===== src/rtl/fw_config_tx.sv =====
// fw_config_tx: configuration bus initiator.
// Commands (target ID + payload length) are checked, held until their payload
// bytes are queued and tracing is paused, then sent as one contiguous frame:
// a header cycle, the payload cycles, and one idle gap cycle.
// Bus outputs are registered and lag the state register by one cycle.

module fw_config_tx #(
   parameter int         MAX_PAYLOAD = 16,
   parameter int         FIFO_DEPTH  = 16,
   parameter logic [7:0] IDLE_ID     = 8'hFF
) (
   input  logic       clk,
   input  logic       reset,
   input  logic       tracing,
   input  logic       cmd_valid,
   output logic       cmd_ready,
   input  logic [7:0] cmd_target,
   input  logic [7:0] cmd_len,
   input  logic       data_valid,
   output logic       data_ready,
   input  logic [7:0] data_in,
   output logic [7:0] configId,
   output logic [7:0] configData,
   output logic       busy,
   output logic       done,
   output logic       err
);

   localparam int              AW         = $clog2(FIFO_DEPTH);
   localparam int              CW         = AW + 1;
   localparam logic [CW-1:0]   FULL_COUNT = CW'(FIFO_DEPTH);
   localparam logic [7:0]      MAX_LEN    = 8'(MAX_PAYLOAD);

   typedef enum logic [2:0] {
      S_IDLE    = 3'd0,
      S_CHECK   = 3'd1,
      S_WAIT    = 3'd2,
      S_HEADER  = 3'd3,
      S_PAYLOAD = 3'd4,
      S_GAP     = 3'd5
   } state_t;

   state_t          state_r;
   logic [7:0]      tgt_r;
   logic [7:0]      len_r;
   logic [7:0]      rem_r;
   logic            cmd_ready_r;
   logic [7:0]      cfg_id_r;
   logic [7:0]      cfg_data_r;
   logic            done_r;
   logic            err_r;
   logic            rej_r;

   logic [7:0]      mem_r [FIFO_DEPTH];
   logic [AW-1:0]   wr_ptr_r;
   logic [AW-1:0]   rd_ptr_r;
   logic [CW-1:0]   count_r;

   logic            push_s;
   logic            pop_s;
   logic            accept_s;
   logic            bad_cmd_s;
   logic            data_short_s;

   // Handshake and frame-start decode from the registered state
   always_comb begin
      push_s       = data_valid && (count_r != FULL_COUNT);
      pop_s        = (state_r == S_PAYLOAD);
      accept_s     = cmd_valid && cmd_ready_r;
      bad_cmd_s    = (len_r > MAX_LEN) || (tgt_r == IDLE_ID);
      data_short_s = (16'(count_r) < 16'(len_r));
   end

   // Payload byte storage; no reset needed since count gates every read
   always_ff @(posedge clk) begin
      if (push_s) begin
         mem_r[wr_ptr_r] <= data_in;
      end
   end

   // Byte FIFO pointers and occupancy; pointers wrap naturally at FIFO_DEPTH
   always_ff @(posedge clk or posedge reset) begin
      if (reset) begin
         wr_ptr_r <= '0;
         rd_ptr_r <= '0;
         count_r  <= '0;
      end else begin
         if (push_s) begin
            wr_ptr_r <= wr_ptr_r + AW'(1'b1);
         end
         if (pop_s) begin
            rd_ptr_r <= rd_ptr_r + AW'(1'b1);
         end
         case ({push_s, pop_s})
            2'b10:   count_r <= count_r + CW'(1'b1);
            2'b01:   count_r <= count_r - CW'(1'b1);
            default: count_r <= count_r;
         endcase
      end
   end

   // Frame sequencer with registered bus, handshake and pulse outputs
   always_ff @(posedge clk or posedge reset) begin
      if (reset) begin
         state_r     <= S_IDLE;
         tgt_r       <= 8'h00;
         len_r       <= 8'h00;
         rem_r       <= 8'h00;
         cmd_ready_r <= 1'b1;
         cfg_id_r    <= IDLE_ID;
         cfg_data_r  <= 8'h00;
         done_r      <= 1'b0;
         err_r       <= 1'b0;
         rej_r       <= 1'b0;
      end else begin
         cfg_id_r    <= IDLE_ID;
         cfg_data_r  <= 8'h00;
         done_r      <= 1'b0;
         cmd_ready_r <= 1'b0;
         rej_r       <= 1'b0;
         // err trails the rejecting CHECK edge by one cycle, like the bus
         err_r       <= rej_r;
         case (state_r)
            S_IDLE: begin
               if (accept_s) begin
                  tgt_r   <= cmd_target;
                  len_r   <= cmd_len;
                  state_r <= S_CHECK;
               end else begin
                  cmd_ready_r <= 1'b1;
               end
            end
            S_CHECK: begin
               if (bad_cmd_s) begin
                  rej_r   <= 1'b1;
                  state_r <= S_IDLE;
               end else begin
                  state_r <= S_WAIT;
               end
            end
            S_WAIT: begin
               // tracing is only sampled here; a started frame is never aborted
               if (!data_short_s && !tracing) begin
                  state_r <= S_HEADER;
               end else begin
                  state_r <= S_WAIT;
               end
            end
            S_HEADER: begin
               cfg_id_r   <= tgt_r;
               cfg_data_r <= len_r;
               rem_r      <= len_r;
               if (len_r != 8'd0) begin
                  state_r <= S_PAYLOAD;
               end else begin
                  state_r <= S_GAP;
               end
            end
            S_PAYLOAD: begin
               cfg_id_r   <= tgt_r;
               cfg_data_r <= mem_r[rd_ptr_r];
               rem_r      <= rem_r - 8'd1;
               if (rem_r == 8'd1) begin
                  state_r <= S_GAP;
               end else begin
                  state_r <= S_PAYLOAD;
               end
            end
            S_GAP: begin
               done_r  <= 1'b1;
               state_r <= S_IDLE;
            end
            default: begin
               state_r <= S_IDLE;
            end
         endcase
      end
   end

   assign cmd_ready  = cmd_ready_r;
   assign data_ready = (count_r != FULL_COUNT);
   assign configId   = cfg_id_r;
   assign configData = cfg_data_r;
   assign busy       = (state_r != S_IDLE);
   assign done       = done_r;
   assign err        = err_r;

endmodule


===== config.mk =====
export PLATFORM = ihp-sg13g2
export DESIGN_NAME = fw_config_tx
export DESIGN_NICKNAME = d
export VERILOG_FILES = /design/src/rtl/fw_config_tx.sv
export SDC_FILE = /design/constraint.sdc
export NUM_CORES = 1
export LEC_CHECK = 0
export ABC_CLOCK_PERIOD_IN_PS = 5320
export BUFFER_PORTS_ARGS = -buffer_cell sg13g2_buf_4
export CAP_MARGIN = 0
export CORE_ASPECT_RATIO = 0.6
export CORE_MARGIN = 25
export CORE_UTILIZATION = 60
export DETAILED_ROUTE_END_ITERATION = 6
export PLACE_DENSITY = 0.81
export SLEW_MARGIN = 10
export SYNTH_ARGS = -nofsm -noshare
export SYNTH_HDL_FRONTEND = slang
export SYNTH_SLANG_ARGS = --single-unit

===== constraint.sdc =====
create_clock -name clk -period 5.32 [get_ports clk]
set_clock_uncertainty 0.1 [all_clocks]
set_input_delay 1.064 -clock clk [delete_from_list [all_inputs] [get_ports clk]]
set_output_delay 1.064 -clock clk [all_outputs]
set_load 0.01 [all_outputs]

==> impl_metrics.sql, run 1 <==
INSERT INTO impl_metrics (metric_group, metric, value, unit) VALUES
('sta', 'hold_violations', '0', ''),
('clock_network', 'post_cts.resized_instances', '0', ''),
('floorplan', 'die-height', '177', 'µm'),
('final_layout', 'diodes', '0', ''),
('setup_path', 'worst_setup_path_start_kind', 'primary input', ''),
('setup_path', 'critical_path.startpoint', 'data_valid', ''),
('global_route', 'grt_overflow_total', '0', ''),
('final_layout', 'layout_commonest_cell', 'dfrbpq_1', ''),
('clock_network', 'tritoncts', 'done', ''),
('synth', 'sequential_share_of_the_synthesized_area', '0.576', ''),
('synth', 'synthDistinctLibCells', '39', ''),
('synth', 'postSynth.topFlopCell', 'dfrbpq_1', ''),
('synth', 'yosysWarnings', '1', ''),
('synth', 'mean_post_synth_cell_area', '25.1', 'µm²'),
('detailed_routing', 'drt-metal2-wl', '14700', 'µm'),
('sta', 'fin_crit_sh', '0.439', ''),
('clock_network', 'clk_pin_slew_worst_paths', '30', 'ps'),
('final_layout', 'finish.net_count', '879', ''),
('power_and_ir_drop', 'vdd.ir_drop.worst', '2.67', 'mV'),
('detailed_routing', 'routed-wl-metal3', '13100', 'µm'),
('setup_path', 'critPathRequiredTime', '5460', 'ps'),
('clock_network', 'cell_chosen_for_the_clock_root', 'buf_8', ''),
('final_layout', 'most-common-layout-cells', 'dfrbpq_1, mux2_1, tiehi', ''),
('floorplan', 'die_area', '46000', 'µm²'),
('synth', 'netlist_area', '16000', 'µm²'),
('final_layout', 'post_route_cells_drive_above_1_share', '0.131', ''),
('setup_path', 'worstSetupEndpointType', 'register', ''),
('placed_design', 'dp_hpwl', '20900', 'µm'),
('global_route', 'grt_pass1_wl', '44000', 'µm'),
('detailed_routing', 'metal4RoutedLength', '874', 'µm'),
('detailed_routing', 'viasPerCell', '6.29', ''),
('floorplan', 'die_width', '261', 'µm'),
('floorplan', 'rows', '33', ''),
('sta', 'max_freq', '0.428', 'GHz'),
('sta', 'max_slew_margin', '0.609', ''),
('sta', 'min_period', '2340', 'ps'),
('detailed_routing', 'antenna_violating_nets_left', '0', ''),
('setup_path', 'reg2reg_from', 'rd_ptr_r[0]', ''),
('worst_hold_path', 'hp-class', 'register to register', ''),
('detailed_routing', 'dr.pass1.iters', '4', ''),
('sta', 'worst-slew-pin-transition', '980', 'ps'),
('detailed_routing', 'totalWireLength', '28700', 'µm'),
('synth', 'ys_ff_latch', '188', ''),
('power_and_ir_drop', 'power_density', '312', 'nW/µm²'),
('detailed_routing', 'highest_layer', 'Metal4', ''),
('synth', 'synth_cells', '637', ''),
('floorplan', 'core', '26200', 'µm²'),
('outcome', 'violations', 'fanout limit', ''),
('clock_network', 'cts.sink_count', '188', ''),
('clock_network', 'post-cts-setup-buffer-count', '0', ''),
('global_route', 'antenna_found_initial', '0', ''),
('clock_network', 'clockBufferDepth', '3', ''),
('sta', 'rsz0062_at_grt', 'false', ''),
('global_route', 'first_global_vias', '5887', ''),
('sta', 'whs', '92.3', 'ps'),
('final_layout', 'fillers', '1017', ''),
('detailed_routing', 'drt_iter0_markers', '267', ''),
('worst_hold_path', 'min_from', 'rej_r', ''),
('detailed_routing', 'detail_route.wl_per_cell', '33.7', 'µm'),
('floorplan', 'initial_cell_density_of_the_core', '0.610', ''),
('sta', 'final-max-slew-violation-count', '0', ''),
('power_and_ir_drop', 'finalPower', '5800', 'µW'),
('outcome', 'run_status', 'finished, violations left', ''),
('detailed_routing', 'drc_errors', '0', ''),
('global_route', 'largest_net_degree_at_the_start_of_global_routing', '17', ''),
('placed_design', 'gp_congestion', '0.462', ''),
('sta', 'max_fanout_violation_count', '1', ''),
('job', 'maxCapViolations', '0', ''),
('power_and_ir_drop', 'power.static_leakage', '0.635', 'µW'),
('clock_network', 'inserted_clock_buffers', '49', ''),
('clock_network', 'cts.hold.buffers_added', '0', ''),
('sta', 'tns', '0', 'ps'),
('setup_path', 'critPathArrivalTime', '2480', 'ps'),
('floorplan', 'io_pins', '50', ''),
('final_layout', 'area.growth.synth_to_final', '16.2', '%'),
('global_route', 'global_route_usage_sum', '0.0834', ''),
('setup_path', 'crit_path_max_fanout', '8', ''),
('setup_path', 'class_of_the_most_critical_setup_path', 'primary input to register', ''),
('clock_network', 'worstSkewPairLatency', '370', 'ps'),
('floorplan', 'number_of_tap_cells_inserted', '0', ''),
('sta', 'setup_viol', '0', ''),
('placed_design', 'io_buffer_count', '49', ''),
('clock_network', 'cts.htree.levels', '5', ''),
('detailed_routing', 'num_vias', '5361', '');
stage by stage:
step                      setup slack (ps)  instances   util  cell area, µm²
final                                 2980        852  0.709           18600
after global routing                  2850        852  0.709           18600
after CTS                             2970        852  0.709           18600
after detailed placement              2680        799  0.651           17100
after global placement                2690        799  0.651           17100
after floorplan                       2900        764      -           16900
registers in the layout (all words and copies together), names as in the netlist:
name	cells
mem_r	128
tgt_r	8
wr_ptr_r	4
rej_r	1
cmd_ready	1
configId	8
state_r	3
count_r	5
len_r	8
err	1
rem_r	8
rd_ptr_r	4
configData	8
done	1
cell families (layout without fill, tap and decap cells):
family | count (synthesis) | count (layout) | share of synthesized area
xor+xnor | 12 | 12 | 0.0109
mux | 185 | 185 | 0.250
simple gates | 136 | 136 | 0.0793
other cells | 1 | 128 | 0.000454
buf+inv | 83 | 171 | 0.0634
flops | 188 | 188 | 0.576
compound gates | 32 | 32 | 0.0208
cells in the mapped netlist, types with 5 or more instances:
library cell  instances  area, µm²
a21oi_1               5       45.4
a22oi_1               9       97.6
and2_1                6       54.4
buf_1                19        138
buf_2                 7       63.5
buf_4                11        160
buf_8                20        472
dfrbpq_1            188       9210
inv_1                25        136
mux2_1              153       2780
mux4_1               32       1220
nand2_1              32        232
nand2b_1              5       45.4
nand3_1              23        209
nand4_1               5       54.4
nor2_1               21        152
nor2b_1              11       99.8
nor3_1                5       45.4
nor4_1                7       76.2
o21ai_1              12        109
xnor2_1              10        145
where the power goes:
group          total, µW  internal (µW)  switching [µW]
Combinational       1360            809             550
Sequential          3100           2810             291
Clock               1330            894             440
final timing paths:
kind	endpoint	slack [ps]	depth (start not counted)
worst max register to register	configData[1]	3000	7
min in group asynchronous	configId[4]	910	2
worst max-delay path	mem_r[15][1]	2980	6
worst min-delay path	err	90	0
max in group asynchronous	configData[5]	3450	5
worst min register to register	err	90	0
worst max-delay path: stages:
cell and delay (ps):
buf_4 70, inv_1 40, a21oi_2 130, nand3_1 400, nor3_2 510, mux2_1 260
layout make-up:
cell class,count,area (µm²),share of cell area
tie,128,929,0.0499
clock inverter,4,21.8,0.00117
clock buffer,49,1500,0.0809
sequential,188,9210,0.495
inverter,25,136,0.00731
multi-input combinational,365,5770,0.310
timing repair buffer,93,1030,0.0554
metal layers:
| metal | GRT usage | up-vias |
|---|---|---|
| Metal1 | - | 2736 |
| Metal2 | 0.198 | 2511 |
| Metal3 | 0.138 | 114 |
| Metal4 | 0.00390 | 0 |
| Metal5 | 0 | - |
(Power assumes the default switching activity.)
==> inputs of run 2 (changes only) <==
--- a/config.mk
+++ b/config.mk
@@ -5,7 +5,7 @@
 export SDC_FILE = /design/constraint.sdc
 export NUM_CORES = 1
 export LEC_CHECK = 0
-export ABC_CLOCK_PERIOD_IN_PS = 5320
+export ABC_CLOCK_PERIOD_IN_PS = 2200
 export BUFFER_PORTS_ARGS = -buffer_cell sg13g2_buf_4
 export CAP_MARGIN = 0
 export CORE_ASPECT_RATIO = 0.6
==> constraint.sdc (replaced) <==
create_clock -name clk -period 2.2 [get_ports clk]
set_clock_uncertainty 0.1 [all_clocks]
set_input_delay 0.44 -clock clk [delete_from_list [all_inputs] [get_ports clk]]
set_output_delay 0.44 -clock clk [all_outputs]
set_load 0.01 [all_outputs]
==> run 2 against run 1 <==
Effect of this change: the flow still finishes with violations (fanout limit); die area stayed put; register-to-register slack worse by 2600 ps; worst setup slack worse by 2600 ps; utilization increased by 0.49 points; flip-flop and latch count stayed put; combinational power up 140%; sequential share of layout area is 0.34 points lower; critical endpoint is now mem_r[15][2]; highest routed layer unchanged.
==> impl_metrics.sql, run 2 (synthesis gave the netlist of run 1 again) <==
INSERT INTO impl_metrics (metric_group, metric, value, unit) VALUES
('outcome', 'run_status', 'finished, violations left', ''),
('outcome', 'violations', 'fanout limit', ''),
('placed_design', 'post_dp_cell_area', '17200', 'µm²'),
('final_layout', 'final_core_util', '0.714', ''),
('floorplan', 'die-height', '177', 'µm'),
('detailed_routing', 'totalWireLength', '28600', 'µm'),
('floorplan', 'die_area', '46000', 'µm²'),
('worst_hold_path', 'hp-class', 'register to register', ''),
('global_route', 'grt_overflow_total', '0', ''),
('clock_network', 'post_cts.resized_instances', '0', ''),
('worst_hold_path', 'worst_hold_path.endpoint', 'err', ''),
('sta', 'max_fanout_violation_count', '1', ''),
('clock_network', 'cts.htree.levels', '5', ''),
('clock_network', 'post-cts-setup-buffer-count', '0', ''),
('final_layout', 'largest_register_ffs', '128', ''),
('detailed_routing', 'num_vias', '5429', ''),
('clock_network', 'clockBufferDepth', '3', ''),
('clock_network', 'cts.hold.buffers_added', '0', ''),
('setup_path', 'worstSetupEndpointType', 'register', ''),
('worst_hold_path', 'min_from', 'rej_r', ''),
('sta', 'worst-slew-pin-transition', '449', 'ps'),
('sta', 'final-max-slew-violation-count', '0', ''),
('worst_hold_path', 'timing.hold.worst_path_depth', '0', ''),
('setup_path', 'worst_setup_path_start_kind', 'register', ''),
('global_route', 'global_route_usage_sum', '0.0828', ''),
('placed_design', 'io_buffer_count', '49', ''),
('detailed_routing', 'drt_iter0_markers', '253', ''),
('global_route', 'largest_net_degree_at_the_start_of_global_routing', '17', ''),
('final_layout', 'layout_commonest_cell', 'dfrbpq_1', ''),
('clock_network', 'inserted_clock_buffers', '49', ''),
('sta', 'rsz0062_at_grt', 'false', ''),
('setup_path', 'critPathRequiredTime', '2340', 'ps'),
('global_route', 'grt_pass1_wl', '44000', 'µm'),
('clock_network', 'clk_pin_slew_worst_paths', '30', 'ps'),
('clock_network', 'worstSkewPairLatency', '370', 'ps'),
('final_layout', 'regMostFlops', 'mem_r', ''),
('floorplan', 'initial_cell_density_of_the_core', '0.610', ''),
('setup_path', 'rr_endpoint', 'mem_r[15][2]', ''),
('sta', 'tns', '0', 'ps'),
('setup_path', 'crit_path_max_fanout', '8', ''),
('detailed_routing', 'detail_route.wl_per_cell', '33.1', 'µm'),
('sta', 'layout_setup_ws', '417', 'ps'),
('sta', 'setup_viol', '0', ''),
('floorplan', 'io_pins', '50', ''),
('sta', 'fin_crit_sh', '0.810', ''),
('job', 'maxCapViolations', '0', ''),
('floorplan', 'die_width', '261', 'µm'),
('sta', 'hold_violations', '0', ''),
('setup_path', 'worst-r2r-setup-slack', '420', 'ps'),
('power_and_ir_drop', 'vdd.ir_drop.worst', '5.52', 'mV'),
('final_layout', 'most-common-layout-cells', 'dfrbpq_1, mux2_1, tiehi', ''),
('final_layout', 'final_design_area_no_fill', '18700', 'µm²'),
('power_and_ir_drop', 'power_density', '748', 'nW/µm²'),
('setup_path', 'class_of_the_most_critical_setup_path', 'register to register', ''),
('global_route', 'antenna_found_initial', '0', ''),
('final_layout', 'finish.net_count', '893', ''),
('floorplan', 'rows', '33', ''),
('global_route', 'use_metal4', '0.000475', ''),
('setup_path', 'cp_slowest_cell', 'nor3_2', ''),
('floorplan', 'number_of_tap_cells_inserted', '0', ''),
('final_layout', 'diodes', '0', ''),
('detailed_routing', 'dr.pass1.iters', '4', ''),
('sta', 'min_period', '1780', 'ps'),
('placed_design', 'dp_hpwl', '20700', 'µm'),
('detailed_routing', 'antenna_violating_nets_left', '0', ''),
('detailed_routing', 'viasPerCell', '6.27', ''),
('global_route', 'first_global_vias', '5942', ''),
('sta', 'max_slew_margin', '0.821', ''),
('setup_path', 'ff_to_ff_path_depth', '5', ''),
('sta', 'max_freq', '0.561', 'GHz'),
('clock_network', 'tritoncts', 'done', ''),
('global_route', 'grtUsagemetal2', '0.201', ''),
('setup_path', 'critPathArrivalTime', '1930', 'ps'),
('final_layout', 'post_route_cells_drive_above_1_share', '0.137', ''),
('placed_design', 'gp_congestion', '0.462', ''),
('clock_network', 'cell_chosen_for_the_clock_root', 'buf_8', ''),
('setup_path', 'cpPeakStageDelay', '450', 'ps'),
('power_and_ir_drop', 'finalPower', '14000', 'µW'),
('detailed_routing', 'drc_errors', '0', ''),
('setup_path', 'critical_path.cell_chain', 'nor4_2 > a21oi_2 > nand3_1 > nor3_2 > mux2_1', ''),
('setup_path', 'reg2reg_from', 'count_r[0]', ''),
('global_route', 'busiest_layer', 'Metal2', ''),
('placed_design', 'dp_worst_setup_slack', '266', 'ps'),
('final_layout', 'area.growth.synth_to_final', '17.1', '%'),
('power_and_ir_drop', 'power.static_leakage', '0.628', 'µW'),
('global_route', 'metal3_usage', '0.137', ''),
('floorplan', 'core', '26200', 'µm²'),
('clock_network', 'cts.sink_count', '188', '');
-- run 2: critical path, delay by kind of cell, from the launching register on --
kind	cells	cell delay, ps
and+or+nand+nor	3	860
DFF	1	270
muxes	1	260
AOI/OAI and AO/OA	1	160
-- run 2: where the power goes --
part	switching (µW)	internal, µW	total (µW)
Sequential	730	6800	7530
Clock	1060	2160	3220
Combinational	1290	1970	3260
Total	3080	10900	14000
-- run 2: layer usage --
layer,wire [µm],vias up,share of wire
Metal2,14800,2534,0.52
Metal3,13000,134,0.45
Metal1,-,2761,-
Metal5,0,-,0
Metal4,818,0,0.029
-- run 2: worst max-delay path by stage --
stage               start      endpoint  cells past startpoint  slack (ps)
6_report       count_r[0]  mem_r[15][2]                      5         420
2_1_floorplan       reset     cmd_ready                      1         400
5_1_grt        count_r[0]  mem_r[15][2]                      5         320
3_5_place_dp   data_valid  mem_r[15][2]                      6         270
4_1_cts        count_r[0]  mem_r[15][2]                      5         410
3_3_place_gp   data_valid  mem_r[15][4]                      6         320
-- run 2: cell type report --
cell class,instances,area [µm²]
clock buffer,49,1500
clock inverter,4,21.8
fill,1014,7490
inverter,25,136
multi-input combinational,365,5770
sequential,188,9210
tie,128,929
timing repair buffer,107,1160
-- run 2: through the flow --
| stage | hold WS (ps) | cells |
|---|---|---|
| after floorplan | 83.6 | 764 |
| after global placement | 85.2 | 813 |
| after detailed placement | 102 | 813 |
| after CTS | 110 | 866 |
| after global routing | 119 | 866 |
| final | 109 | 866 |
